**src/rtl/blackjack_pkg.sv**
```systemverilog
// blackjack_pkg: deck constants, card types, dealer states and point helper shared by the BlackJack blocks.
package blackjack_pkg;
    localparam int DECK_SIZE = 52;
    localparam int CARDS_PER_SUIT = 13;
    typedef logic [5:0] card_index_t;
    localparam card_index_t LAST_CARD = 6'(DECK_SIZE - 1);
    typedef enum logic [1:0] {HEARTS, DIAMONDS, CLUBS, SPADES} suit_t;
    typedef enum logic [2:0] {IDLE, FETCH, CHECK, PROBE, DEAL} dealer_state_t;
    function automatic logic [3:0] card_points(input logic [3:0] rank);
        return rank == 4'd1 ? 4'd11 : rank > 4'd10 ? 4'd10 : rank;
    endfunction
endpackage

```
**src/rtl/card_decoder.sv**
```systemverilog
// card_decoder: combinational card index to rank, suit and BlackJack point value.
module card_decoder
    import blackjack_pkg::*;
(
    input  card_index_t index_i,
    output logic [3:0]  rank_o,
    output suit_t       suit_o,
    output logic [3:0]  points_o
);
    logic [5:0] base;
    always_comb begin
        base = index_i >= 6'd39 ? 6'd39 : index_i >= 6'd26 ? 6'd26 : index_i >= 6'd13 ? 6'd13 : 6'd0;
        suit_o = index_i >= 6'd39 ? SPADES : index_i >= 6'd26 ? CLUBS : index_i >= 6'd13 ? DIAMONDS : HEARTS;
        rank_o = 4'(index_i - base + 6'd1);
        points_o = card_points(rank_o);
    end
endmodule

```
**src/rtl/card_dealer.sv**
```systemverilog
// card_dealer: draws cards without replacement from one deck using random draws with a bounded linear-probe fallback.
module card_dealer
    import blackjack_pkg::*;
#(
    parameter int RAND_WIDTH = 6,
    parameter int MAX_RETRIES = 8
) (
    input  logic                  clk_i,
    input  logic                  reset_i,
    input  logic                  new_deck_i,
    input  logic                  deal_req_i,
    input  logic [RAND_WIDTH-1:0] rand_value_i,
    output logic                  rand_request_o,
    output logic                  card_valid_o,
    output logic [3:0]            card_rank_o,
    output logic [1:0]            card_suit_o,
    output logic [3:0]            card_points_o,
    output logic [5:0]            cards_left_o,
    output logic                  deck_empty_o,
    output logic                  busy_o
);
    dealer_state_t state_q, state_d;
    card_index_t   cand_q, cand_d, nxt_idx;
    logic [7:0]    retry_q, retry_d;
    logic [51:0]   used_q;
    logic [5:0]    left_q;
    logic [3:0]    rank_q, points_q, dec_rank, dec_points;
    logic [1:0]    suit_q;
    suit_t         dec_suit;
    logic          hit;

    card_decoder u_dec (
        .index_i (cand_q),
        .rank_o  (dec_rank),
        .suit_o  (dec_suit),
        .points_o(dec_points)
    );

    assign nxt_idx = cand_q >= LAST_CARD ? '0 : cand_q + 6'd1;
    assign hit = cand_q <= LAST_CARD && !used_q[cand_q];

    always_comb begin
        state_d = state_q;
        cand_d = cand_q;
        retry_d = retry_q;
        case (state_q)
            IDLE: if (deal_req_i && !deck_empty_o) begin
                state_d = FETCH;
                retry_d = '0;
            end
            FETCH: begin
                cand_d = rand_value_i[5:0];
                state_d = CHECK;
            end
            CHECK: if (hit) state_d = DEAL;
            else begin
                retry_d = retry_q + 8'd1;
                state_d = retry_d == 8'(MAX_RETRIES) ? PROBE : FETCH;
                cand_d = retry_d == 8'(MAX_RETRIES) ? nxt_idx : cand_q;
            end
            PROBE: if (hit) state_d = DEAL;
            else cand_d = nxt_idx;
            default: state_d = IDLE;
        endcase
        if (new_deck_i) state_d = IDLE;
    end

    always_ff @(posedge clk_i) begin
        if (reset_i) begin
            state_q <= IDLE;
            cand_q <= '0;
            retry_q <= '0;
            used_q <= '0;
            left_q <= 6'(DECK_SIZE);
            rank_q <= '0;
            suit_q <= '0;
            points_q <= '0;
        end else begin
            state_q <= state_d;
            cand_q <= cand_d;
            retry_q <= retry_d;
            if (new_deck_i) begin
                used_q <= '0;
                left_q <= 6'(DECK_SIZE);
            end else if (state_q == DEAL) begin
                used_q[cand_q] <= 1'b1;
                left_q <= left_q - 6'd1;
            end
            // Load the card as DEAL is entered so it is visible alongside card_valid.
            if (state_d == DEAL) begin
                rank_q <= dec_rank;
                suit_q <= dec_suit;
                points_q <= dec_points;
            end
        end
    end

    assign rand_request_o = state_q == FETCH;
    assign card_valid_o = state_q == DEAL;
    assign card_rank_o = rank_q;
    assign card_suit_o = suit_q;
    assign card_points_o = points_q;
    assign cards_left_o = left_q;
    assign deck_empty_o = left_q == 6'd0;
    assign busy_o = state_q != IDLE;
endmodule

```
**config.mk**
```make
export PLATFORM = ihp-sg13g2
export DESIGN_NAME = card_dealer
export DESIGN_NICKNAME = d
export VERILOG_FILES = /design/src/rtl/blackjack_pkg.sv /design/src/rtl/card_decoder.sv /design/src/rtl/card_dealer.sv
export SDC_FILE = /design/constraint.sdc
export NUM_CORES = 1
export LEC_CHECK = 0
export BUFFER_PORTS_ARGS = -buffer_cell sg13g2_buf_2
export CAP_MARGIN = 25
export CORE_MARGIN = 25
export CORE_UTILIZATION = 43
export DETAILED_ROUTE_END_ITERATION = 8
export GPL_ROUTABILITY_DRIVEN = 0
export GPL_TIMING_DRIVEN = 0
export PLACE_DENSITY = 0.63
export SETUP_SLACK_MARGIN = 0.3
export SKIP_LAST_GASP = 1
export SLEW_MARGIN = 20
export SYNTH_ARGS = -nofsm -noshare
export SYNTH_HDL_FRONTEND = slang
export SYNTH_HIERARCHICAL = 1
export SYNTH_SLANG_ARGS = --single-unit
```
**constraint.sdc**
```tcl
create_clock -name clk_i -period 2.1 [get_ports clk_i]
set_input_delay 0 -clock clk_i [delete_from_list [all_inputs] [get_ports clk_i]]
set_output_delay 0 -clock clk_i [all_outputs]
set_load 0.05 [all_outputs]
```
==> results.toml, run 1 <==
[drt]
wire_per_inst_um = 25.75
vias = 5032
vias_per_cell = 6.144
drt-initial-drc-count = 416
drt-pass1-iter-count = 5
drc_errors = 0
postRouteAntennaNets = 0
routed_wl_um = 21090

[floorplanning]
num_tap_cells = 0
die_area_mm2 = 0.03934
rows = 38
chipWidth_um = 198.4
core_mm2 = 0.02124
die_y_um = 198.4
io_pins = 30
initial_core_util_pct = 44.57

[yosys]
synth_top_area_cell = "dfrbpq_1"
synthDistinctLibCells = 38
syn_area_mm2 = 0.009464
synth_cells = 607
ys.flop_type = "dfrbpq_1"
ys_seq_area_share_pct = 44.00
ys_top_cells_by_area = "dfrbpq_1 (44%), a21oi_1 (7.0%), nor2_1 (6.9%), o21ai_1 (4.2%), mux2_1 (3.6%)"
postSynthRegisterBits = 85
yosys.area.top_type_share_pct = 44.00
syn_area_per_cell_um2 = 15.59
ys_warn_count = 4

[power]
p_sw_mw = 0.7109
power.share.clock_pct = 40.3
power_leakage_nw = 649.3
p_comb_share_pct = 7.4
power.density_mw_per_mm2 = 344.1
power_frac_seq_pct = 52.3
ir_drop_mv = 6.962
intPower_mw = 3.490
swShare_pct = 16.92

[timing]
fmax_mhz = 531.4
rsz0062_at_grt = "true"
fin_crit_sh_pct = 89.62
skew_ns = 0.006714
relSlewSlack_pct = 73.49
drv_fanout = 1
setup_viol = 0
layout_min_cycle_time_ns = 1.882
slew_viol_final = 0
final_hold_viol_count = 0
tightest_slew_ns = 0.6648

[place]
io_buffers = 28
hpwl_um = 15390
place_area_mm2 = 0.01062

[grt]
grt_pass1_wl_um = 32230
grt_pass1_vias = 4874
grt_overflow_total = 0
antenna_found_initial = 0
grtUsageTotal_pct = 7.147
grt_max_degree = 17

[clock_network]
path_clk_slew_ns = 0.03
clk_path_buf_depth = 2
htree_levels = 4
clockRootBuffer = "buf_8"
clock_latency_ns = 0.30
cts_sinks = 85
tritoncts = "built"
numCtsBuffers = 17

[finish]
stdcell_area_mm2 = 0.01221
antenna_cells = 0
drive_gt1_share_pct = 15.26
areaGrowthSynthToFinish_pct = 29.04
fin_nets = 820
final_common_cell = "nor2_1"
final_util_pct = 57.51
final_cell_mix = "nor2_1 (89), tiehi (85), dfrbpq_1 (81)"

[job]
cap_viol_max_count = 0

[critical_path]
crit_type = "reg2reg"
setup.worst_path.end_class = "register"
critPathRequiredTime_ns = 2.28
worstReg2RegStart = "cand_q[0]"
worst_setup_path_start_kind = "register"
crit_arrival_ns = 2.06
path_max_fanout = 8
crit_start = "cand_q[0]"

[worst_hold_path]
hp-class = "in2reg"
worstHoldStart = "rand_value_i[1]"

[run_status]
violations = "max-fanout violations"
status = "finished, violations left"
worst paths after layout:
kind	endpoint	slack [ns]	cells after the start
min	cand_q[1]	0.04	4
max reg2reg	card_points_o[0]	0.22	14
min reg2reg	used_q[27]	0.28	2
max	card_points_o[0]	0.22	14
final cells by class:
type                       count  area [um^2]
tie                           85        616.9
clock buffer                  17        749.3
sequential                    85         4171
fill                        1135         9023
clock inverter                11        59.88
multi-input combinational    446         4502
timing repair buffer         100         1139
buffer                        49        812.9
inverter                      26        161.5
Yosys cell counts, types with 7 or more instances:
cell      number
nand4_1       11
dfrbpq_1      85
a21o_1         7
buf_8          8
nand3_1       18
mux2_1        19
nand2b_1      11
buf_2          9
buf_1         22
and2_1        31
a221oi_1      10
nand2_1       23
or2_1          7
a21oi_1       73
nor2b_1       16
a22oi_1       21
o21ai_1       44
inv_1         22
nor3_1        29
nor2_1        90
metal layers:
| layer | track usage, % | up-vias | routed length (um) |
|---|---|---|---|
| Metal1 | - | 2504 | - |
| Metal2 | 18.45 | 2257 | 10870 |
| Metal3 | 10.46 | 267 | 8452 |
| Metal4 | 0.6308 | 4 | 1757 |
| Metal5 | 0 | - | 11 |
logic make-up (layout without fill, tap and decap cells):
| kind of cell | Yosys count | after routing | share of synthesized area (%) |
|---|---|---|---|
| flip-flops | 85 | 85 | 44.00 |
| AND/OR/NAND/NOR | 259 | 259 | 23.70 |
| other | 1 | 85 | 0.07669 |
| AO/OA/AOI/OAI | 155 | 155 | 16.10 |
| XOR/XNOR | 7 | 7 | 1.074 |
| buffers and inverters | 75 | 203 | 8.992 |
| multiplexers | 25 | 25 | 6.059 |
timing repair:
item,CTS,global route
endpoints found under the hold margin,6,0
setup endpoints to repair,79,32
hold buffers,3,0
pin swaps,8,10
gates cloned,0,0
gates resized for setup,53,19
setup buffers,18,11
flip-flops by register name (all words and copies together) (netlist names):
name and flops:
cand_q 6, card_points_o 4, card_rank_o 4, card_suit_o 2, cards_left_o 6, retry_q 8, state_q 3, used_q 52
critical path, cell delays in order (launching register included):
cell and delay (ns):
dfrbpq_2 0.20, buf_16 0.08, buf_8 0.09, inv_8 0.04, buf_16 0.07, mux4_1 0.23, or3_1 0.16, a221oi_1 0.16
buf_2 0.13, nand4_1 0.11, buf_2 0.12, buf_8 0.08, buf_8 0.07, mux2_1 0.13, and2_1 0.09
stage by stage:
stage / setup TNS (ns) / std cells / hold slack [ns] / setup slack (ns) / power [mW]
2_1_floorplan: 0 / 691 / 0.1403 / 0.4493 / 2.397
3_3_place_gp: 0 / 719 / 0.2360 / 0.06619 / 2.451
3_5_place_dp: -11.79 / 759 / 0.2433 / -0.6023 / 2.468
4_1_cts: 0 / 808 / 0.02630 / 0.2917 / 4.211
5_1_grt: 0 / 819 / 0.04558 / 0.1089 / 4.327
6_report: 0 / 819 / 0.03552 / 0.2180 / 4.202
power groups by stage:
stage | Combinational [mW] | Sequential [mW] | Clock [mW]
final | 0.311 | 2.20 | 1.69
after CTS | 0.284 | 2.20 | 1.73
after detailed placement | 0.248 | 2.22 | 0
after global placement | 0.232 | 2.22 | 0
after global routing | 0.333 | 2.20 | 1.80
after floorplan | 0.178 | 2.22 | 0
Power figures use the tool's default switching activity.
==> inputs of run 2 (changes only) <==
Settings changed: CORE_ASPECT_RATIO set to 0.8, GPL_ROUTABILITY_DRIVEN 0 to unset, MAX_ROUTING_LAYER set to Metal4.
==> results.toml, run 2 (same netlist as run 1, synthesis figures left out) <==
[run_status]
status = "finished, violations left"
violations = "max-fanout violations"

[clock_network]
cts_sinks = 85
numCtsBuffers = 17
tritoncts = "built"
clk_path_buf_depth = 2
path_clk_slew_ns = 0.03
clock_latency_ns = 0.30
clockRootBuffer = "buf_8"
htree_levels = 4

[timing]
final_hold_viol_count = 0
slew_viol_final = 0
setup_tns_ns = 0
relSlewSlack_pct = 75.47
fmax_mhz = 505.7
setup_viol = 0
fin_crit_sh_pct = 94.17
layout_min_cycle_time_ns = 1.978
drv_fanout = 1
skew_ns = 0.002668
tightest_slew_ns = 0.6150
rsz0062_at_grt = "true"

[finish]
fin_nets = 825
largest_reg_flops = 52
final_cell_mix = "nor2_1 (88), tiehi (85), dfrbpq_1 (80)"
final_common_cell = "nor2_1"
seqCellArea_mm2 = 0.004173
reg_top3 = "used_q (52), retry_q (8)"
fillers = 1127
final_cells = 824
drive_gt1_share_pct = 15.53
areaGrowthSynthToFinish_pct = 29.39
largest-register = "used_q"
antenna_cells = 0
multiInputGateArea_mm2 = 0.004507

[place]
placedCellCount = 759
hpwl_um = 15450
place_congestion = 0.6061
io_buffers = 28

[floorplanning]
rows = 34
die_y_um = 182.7
die_area_mm2 = 0.03944
initial_core_util_pct = 44.60
num_tap_cells = 0
io_pins = 30
core_mm2 = 0.02122
chipWidth_um = 215.9

[grt]
grt_overflow_total = 0
grt_pass1_wl_um = 33630
groute.layer.metal4.usage_pct = 0.08886
grt_most_used_layer = "Metal2"
grt_max_degree = 17
antenna_found_initial = 0
metal2_usage_pct = 17.83
grt_use_metal3_pct = 12.11
grt_pass1_vias = 5118
grtUsageTotal_pct = 10.17

[drt]
vias_per_cell = 6.034
routed_wl_um = 21030
drt-initial-drc-count = 368
wl_metal3_um = 9673
postRouteAntennaNets = 0
wl_metal2_um = 10420
routed-wl-metal4_um = 942
wire_per_inst_um = 25.52
vias = 4972
drt-pass1-iter-count = 4
drc_errors = 0

[critical_path]
crit_type = "reg2reg"
critPathRequiredTime_ns = 2.28
worst_setup_path_start_kind = "register"
setup.worst_path.end_class = "register"
path_max_fanout = 8
crit_arrival_ns = 2.16

[power]
power_frac_seq_pct = 52.4
p_sw_mw = 0.7032
p_comb_share_pct = 7.4
swShare_pct = 16.77
intPower_mw = 3.488
ir_drop_mv = 5.217
power.density_mw_per_mm2 = 342.3
power.share.clock_pct = 40.2
power_leakage_nw = 648.5

[worst_hold_path]
hp-class = "in2reg"

[job]
cap_viol_max_count = 0
==> run 2: cell types whose count changed in the layout (fill, tap and decap cells not counted), sizes merged <==
cell / change
buf: +4
dlygate4sd3: +1
==> run 2: per-stage QoR <==
step / setup slack [ns] / instance area [um^2] / power [mW] / hold slack (ns) / util, %
after floorplan: 0.4493 / 10070 / 2.397 / 0.1403 / -
after global placement: 0.08146 / 10330 / 2.450 / 0.2420 / 48.67
after detailed placement: -0.6210 / 10620 / 2.467 / 0.2437 / 50.03
after CTS: 0.1634 / 12050 / 4.200 / 0.03493 / 56.78
after global routing: -0.02322 / 12250 / 4.307 / 0.04207 / 57.70
final: 0.1225 / 12250 / 4.192 / 0.04997 / 57.70
==> run 2: final timing paths <==
kind / start / end / slack, ns / cells after the start
min: rand_value_i[1] / cand_q[1] / 0.05 / 4
min reg2reg: used_q[0] / used_q[0] / 0.28 / 2
max: cand_q[0] / card_suit_o[0] / 0.12 / 15
max reg2reg: cand_q[0] / card_suit_o[0] / 0.12 / 15
==> run 2: power groups by stage <==
stage                     Sequential, mW  Clock (mW)  Combinational (mW)
after detailed placement            2.22           0               0.248
after global placement              2.22           0               0.231
final                               2.20        1.69               0.308
after global routing                2.20        1.78               0.331
after floorplan                     2.22           0               0.178
after CTS                           2.20        1.71               0.287
==> run 2: critical path, stage by stage (launching register included) <==
cell and delay, ns:
dfrbpq_2 0.20, buf_16 0.08, buf_16 0.07, buf_1 0.09, buf_2 0.15, nand4_1 0.06
nand4_1 0.15, a221oi_1 0.24, nand4_1 0.20, buf_1 0.11, buf_1 0.07, buf_1 0.07
buf_1 0.06, buf_2 0.07, mux2_1 0.13, and2_1 0.09
==> run 2: cell type report <==
class,count,share of cell area (%)
Timing Repair Buffer,105,9.631
Buffer,49,6.519
Inverter,26,1.319
Tie cell,85,5.038
Clock buffer,17,6.119
Clock inverter,11,0.4890
Multi-Input combinational cell,446,36.81
Sequential cell,85,34.08
==> run 2: per-layer routing <==
layer,part of all wire [%],vias up
Metal1,-,2517
Metal2,50,2254
Metal3,46,201
Metal4,4.5,0
Metal5,0,-
==> run 2: timing repair <==
action,in CTS,in global routing
setup buffers,25,8
pin swaps,9,13
hold endpoints to repair,6,0
resized for setup,56,17
setup endpoints to repair,79,33
hold buffers,4,0
==> inputs of run 3 (changes only) <==
Settings changed: CORE_MARGIN 25 to 35.
==> results.toml, run 3 (same netlist as run 1, synthesis figures left out) <==
[finish]
largest-register = "used_q"
seqCellArea_mm2 = 0.004173
areaGrowthSynthToFinish_pct = 29.06
reg_top3 = "used_q (52), retry_q (8)"
final_cell_mix = "nor2_1 (89), tiehi (85), dfrbpq_1 (80)"
final_common_cell = "nor2_1"
drive_gt1_share_pct = 15.18
final_util_pct = 57.39
antenna_cells = 0
fin_nets = 818
largest_reg_flops = 52
multiInputGateArea_mm2 = 0.004489
fillers = 1156

[critical_path]
critPathRequiredTime_ns = 2.28
worst-path-stages = 15
crit_path_top_delay_cell = "dfrbpq_2"
r2r_end = "card_rank_o[0]"
crit_path_cell_trace = "buf_8 -> buf_16 -> buf_16 -> buf_16 -> buf_16 -> buf_16 -> a221oi_1 -> nor2b_2 -> a22oi_1 -> nand4_1 -> buf_2 -> buf_8 -> buf_16 -> mux2_1 -> and2_1"
setup.worst_path.end_class = "register"
crit_arrival_ns = 1.98
cpMostUsedCell = "buf_16"
path_buf_inv = 9
reg2reg_depth = 15
r2r_slack_ns = 0.30
path_max_fanout = 8
worst_setup_path_start_kind = "register"
critPathTopFamily = "buffers and inverters"
crit_type = "reg2reg"
cpPeakStageDelay_ns = 0.20
worstReg2RegStart = "cand_q[2]"

[clock_network]
cts_sinks = 85
clk_path_buf_depth = 2
numCtsBuffers = 17
clock_latency_ns = 0.30
clockRootBuffer = "buf_8"
htree_levels = 4
tritoncts = "built"
path_clk_slew_ns = 0.03

[timing]
setup_viol = 0
tightest_slew_ns = 0.7648
drv_fanout = 1
final_hold_viol_count = 0
setup_tns_ns = 0
fin_crit_sh_pct = 85.66
rsz0062_at_grt = "true"
relSlewSlack_pct = 69.50
slew_viol_final = 0
fmax_mhz = 555.9
layout_min_cycle_time_ns = 1.799
skew_ns = 0.009352
setup_slack_ns = 0.3011

[floorplanning]
chipWidth_um = 235.9
num_tap_cells = 0
rows = 34
io_pins = 30
core_mm2 = 0.02128
die_area_mm2 = 0.04781
die_y_um = 202.7
initial_core_util_pct = 44.47

[grt]
grt_pass1_vias = 5029
grt_pass1_wl_um = 33620
antenna_found_initial = 0
grtUsageTotal_pct = 8.253
grt_overflow_total = 0
grt_max_degree = 17

[place]
hpwl_um = 15990
io_buffers = 28
dp_slack_ns = -0.6000
place_congestion = 0.6173

[drt]
drc_errors = 0
drt-initial-drc-count = 264
routed_wl_um = 21470
vias_per_cell = 6.104
wire_per_inst_um = 26.28
vias = 4987
drt-pass1-iter-count = 5
postRouteAntennaNets = 0

[run_status]
violations = "max-fanout violations"
status = "finished, violations left"

[power]
power.density_mw_per_mm2 = 344.1
ir_drop_mv = 4.522
report.power.total_mw = 4.203
power_leakage_nw = 649.8

[worst_hold_path]
min_to = "cand_q[4]"
worstHoldStart = "rand_value_i[4]"
hold_path_depth = 5
hp-class = "in2reg"

[job]
cap_viol_max_count = 0
[run 3: cell count changes in the layout (fill, tap and decap cells not counted), moves of 2 or more]
cell     delta
buf_8       +2
inv_2       -2
buf_1       -6
a21oi_2     -2
a21oi_1     +2
buf_2       -2
[run 3: metrics by stage]
stage               cells  hold WS [ns]  area (um^2)
floorplan             691        0.1403        10070
finish                817       0.03247        12210
global route          817       0.01709        12210
CTS                   805       0.01203        11890
detailed placement    759        0.2523        10620
global placement      719        0.2488        10330
[run 3: power breakdown]
group / switching (mW) / internal (mW) / total [mW]
registers: 0.00425 / 2.19 / 2.20
logic: 0.171 / 0.142 / 0.312
clock network: 0.537 / 1.16 / 1.69
[run 3: repair_timing]
action / CTS / global route
pin swaps: 6 / 11
gates cloned: 0 / 0
setup endpoints to repair: 79 / 31
hold endpoints to repair: 5 / 0
gates resized for setup: 47 / 28
hold buffers: 3 / 0
setup buffers: 15 / 12
[run 3: per-layer routing]
metal,global-route usage [%],wire [um]
Metal2,14.02,10290
Metal3,10.11,9888
Metal4,0.1868,1299
Metal5,-,0
[run 3: worst max path at each step]
stage	from	to	slack (ns)
2_1_floorplan	cand_q[1]	card_points_o[0]	0.45
3_3_place_gp	cand_q[1]	card_rank_o[0]	0.07
3_5_place_dp	cand_q[0]	card_rank_o[2]	-0.60
4_1_cts	cand_q[0]	card_rank_o[2]	0.26
5_1_grt	cand_q[2]	card_rank_o[0]	0.18
6_report	cand_q[2]	card_rank_o[0]	0.30
[run 3: worst register-to-register path: stages, from the launching register on]
cell	delay [ns]
dfrbpq_2	0.20
buf_8	0.08
buf_16	0.08
buf_16	0.07
buf_16	0.07
buf_16	0.07
buf_16	0.07
a221oi_1	0.17
nor2b_2	0.07
a22oi_1	0.16
nand4_1	0.14
buf_2	0.13
buf_8	0.09
buf_16	0.08
mux2_1	0.13
and2_1	0.09
[run 3: layout make-up]
cell class                      instances  share of cell area [%]
Buffer                                 49                   6.670
Timing Repair Buffer                   98                   9.269
Sequential cell                        85                   34.17
Clock buffer                           17                   6.135
Clock inverter                         11                  0.4902
Inverter                               26                   1.471
Multi-Input combinational cell        446                   36.75
Tie cell                               85                   5.051
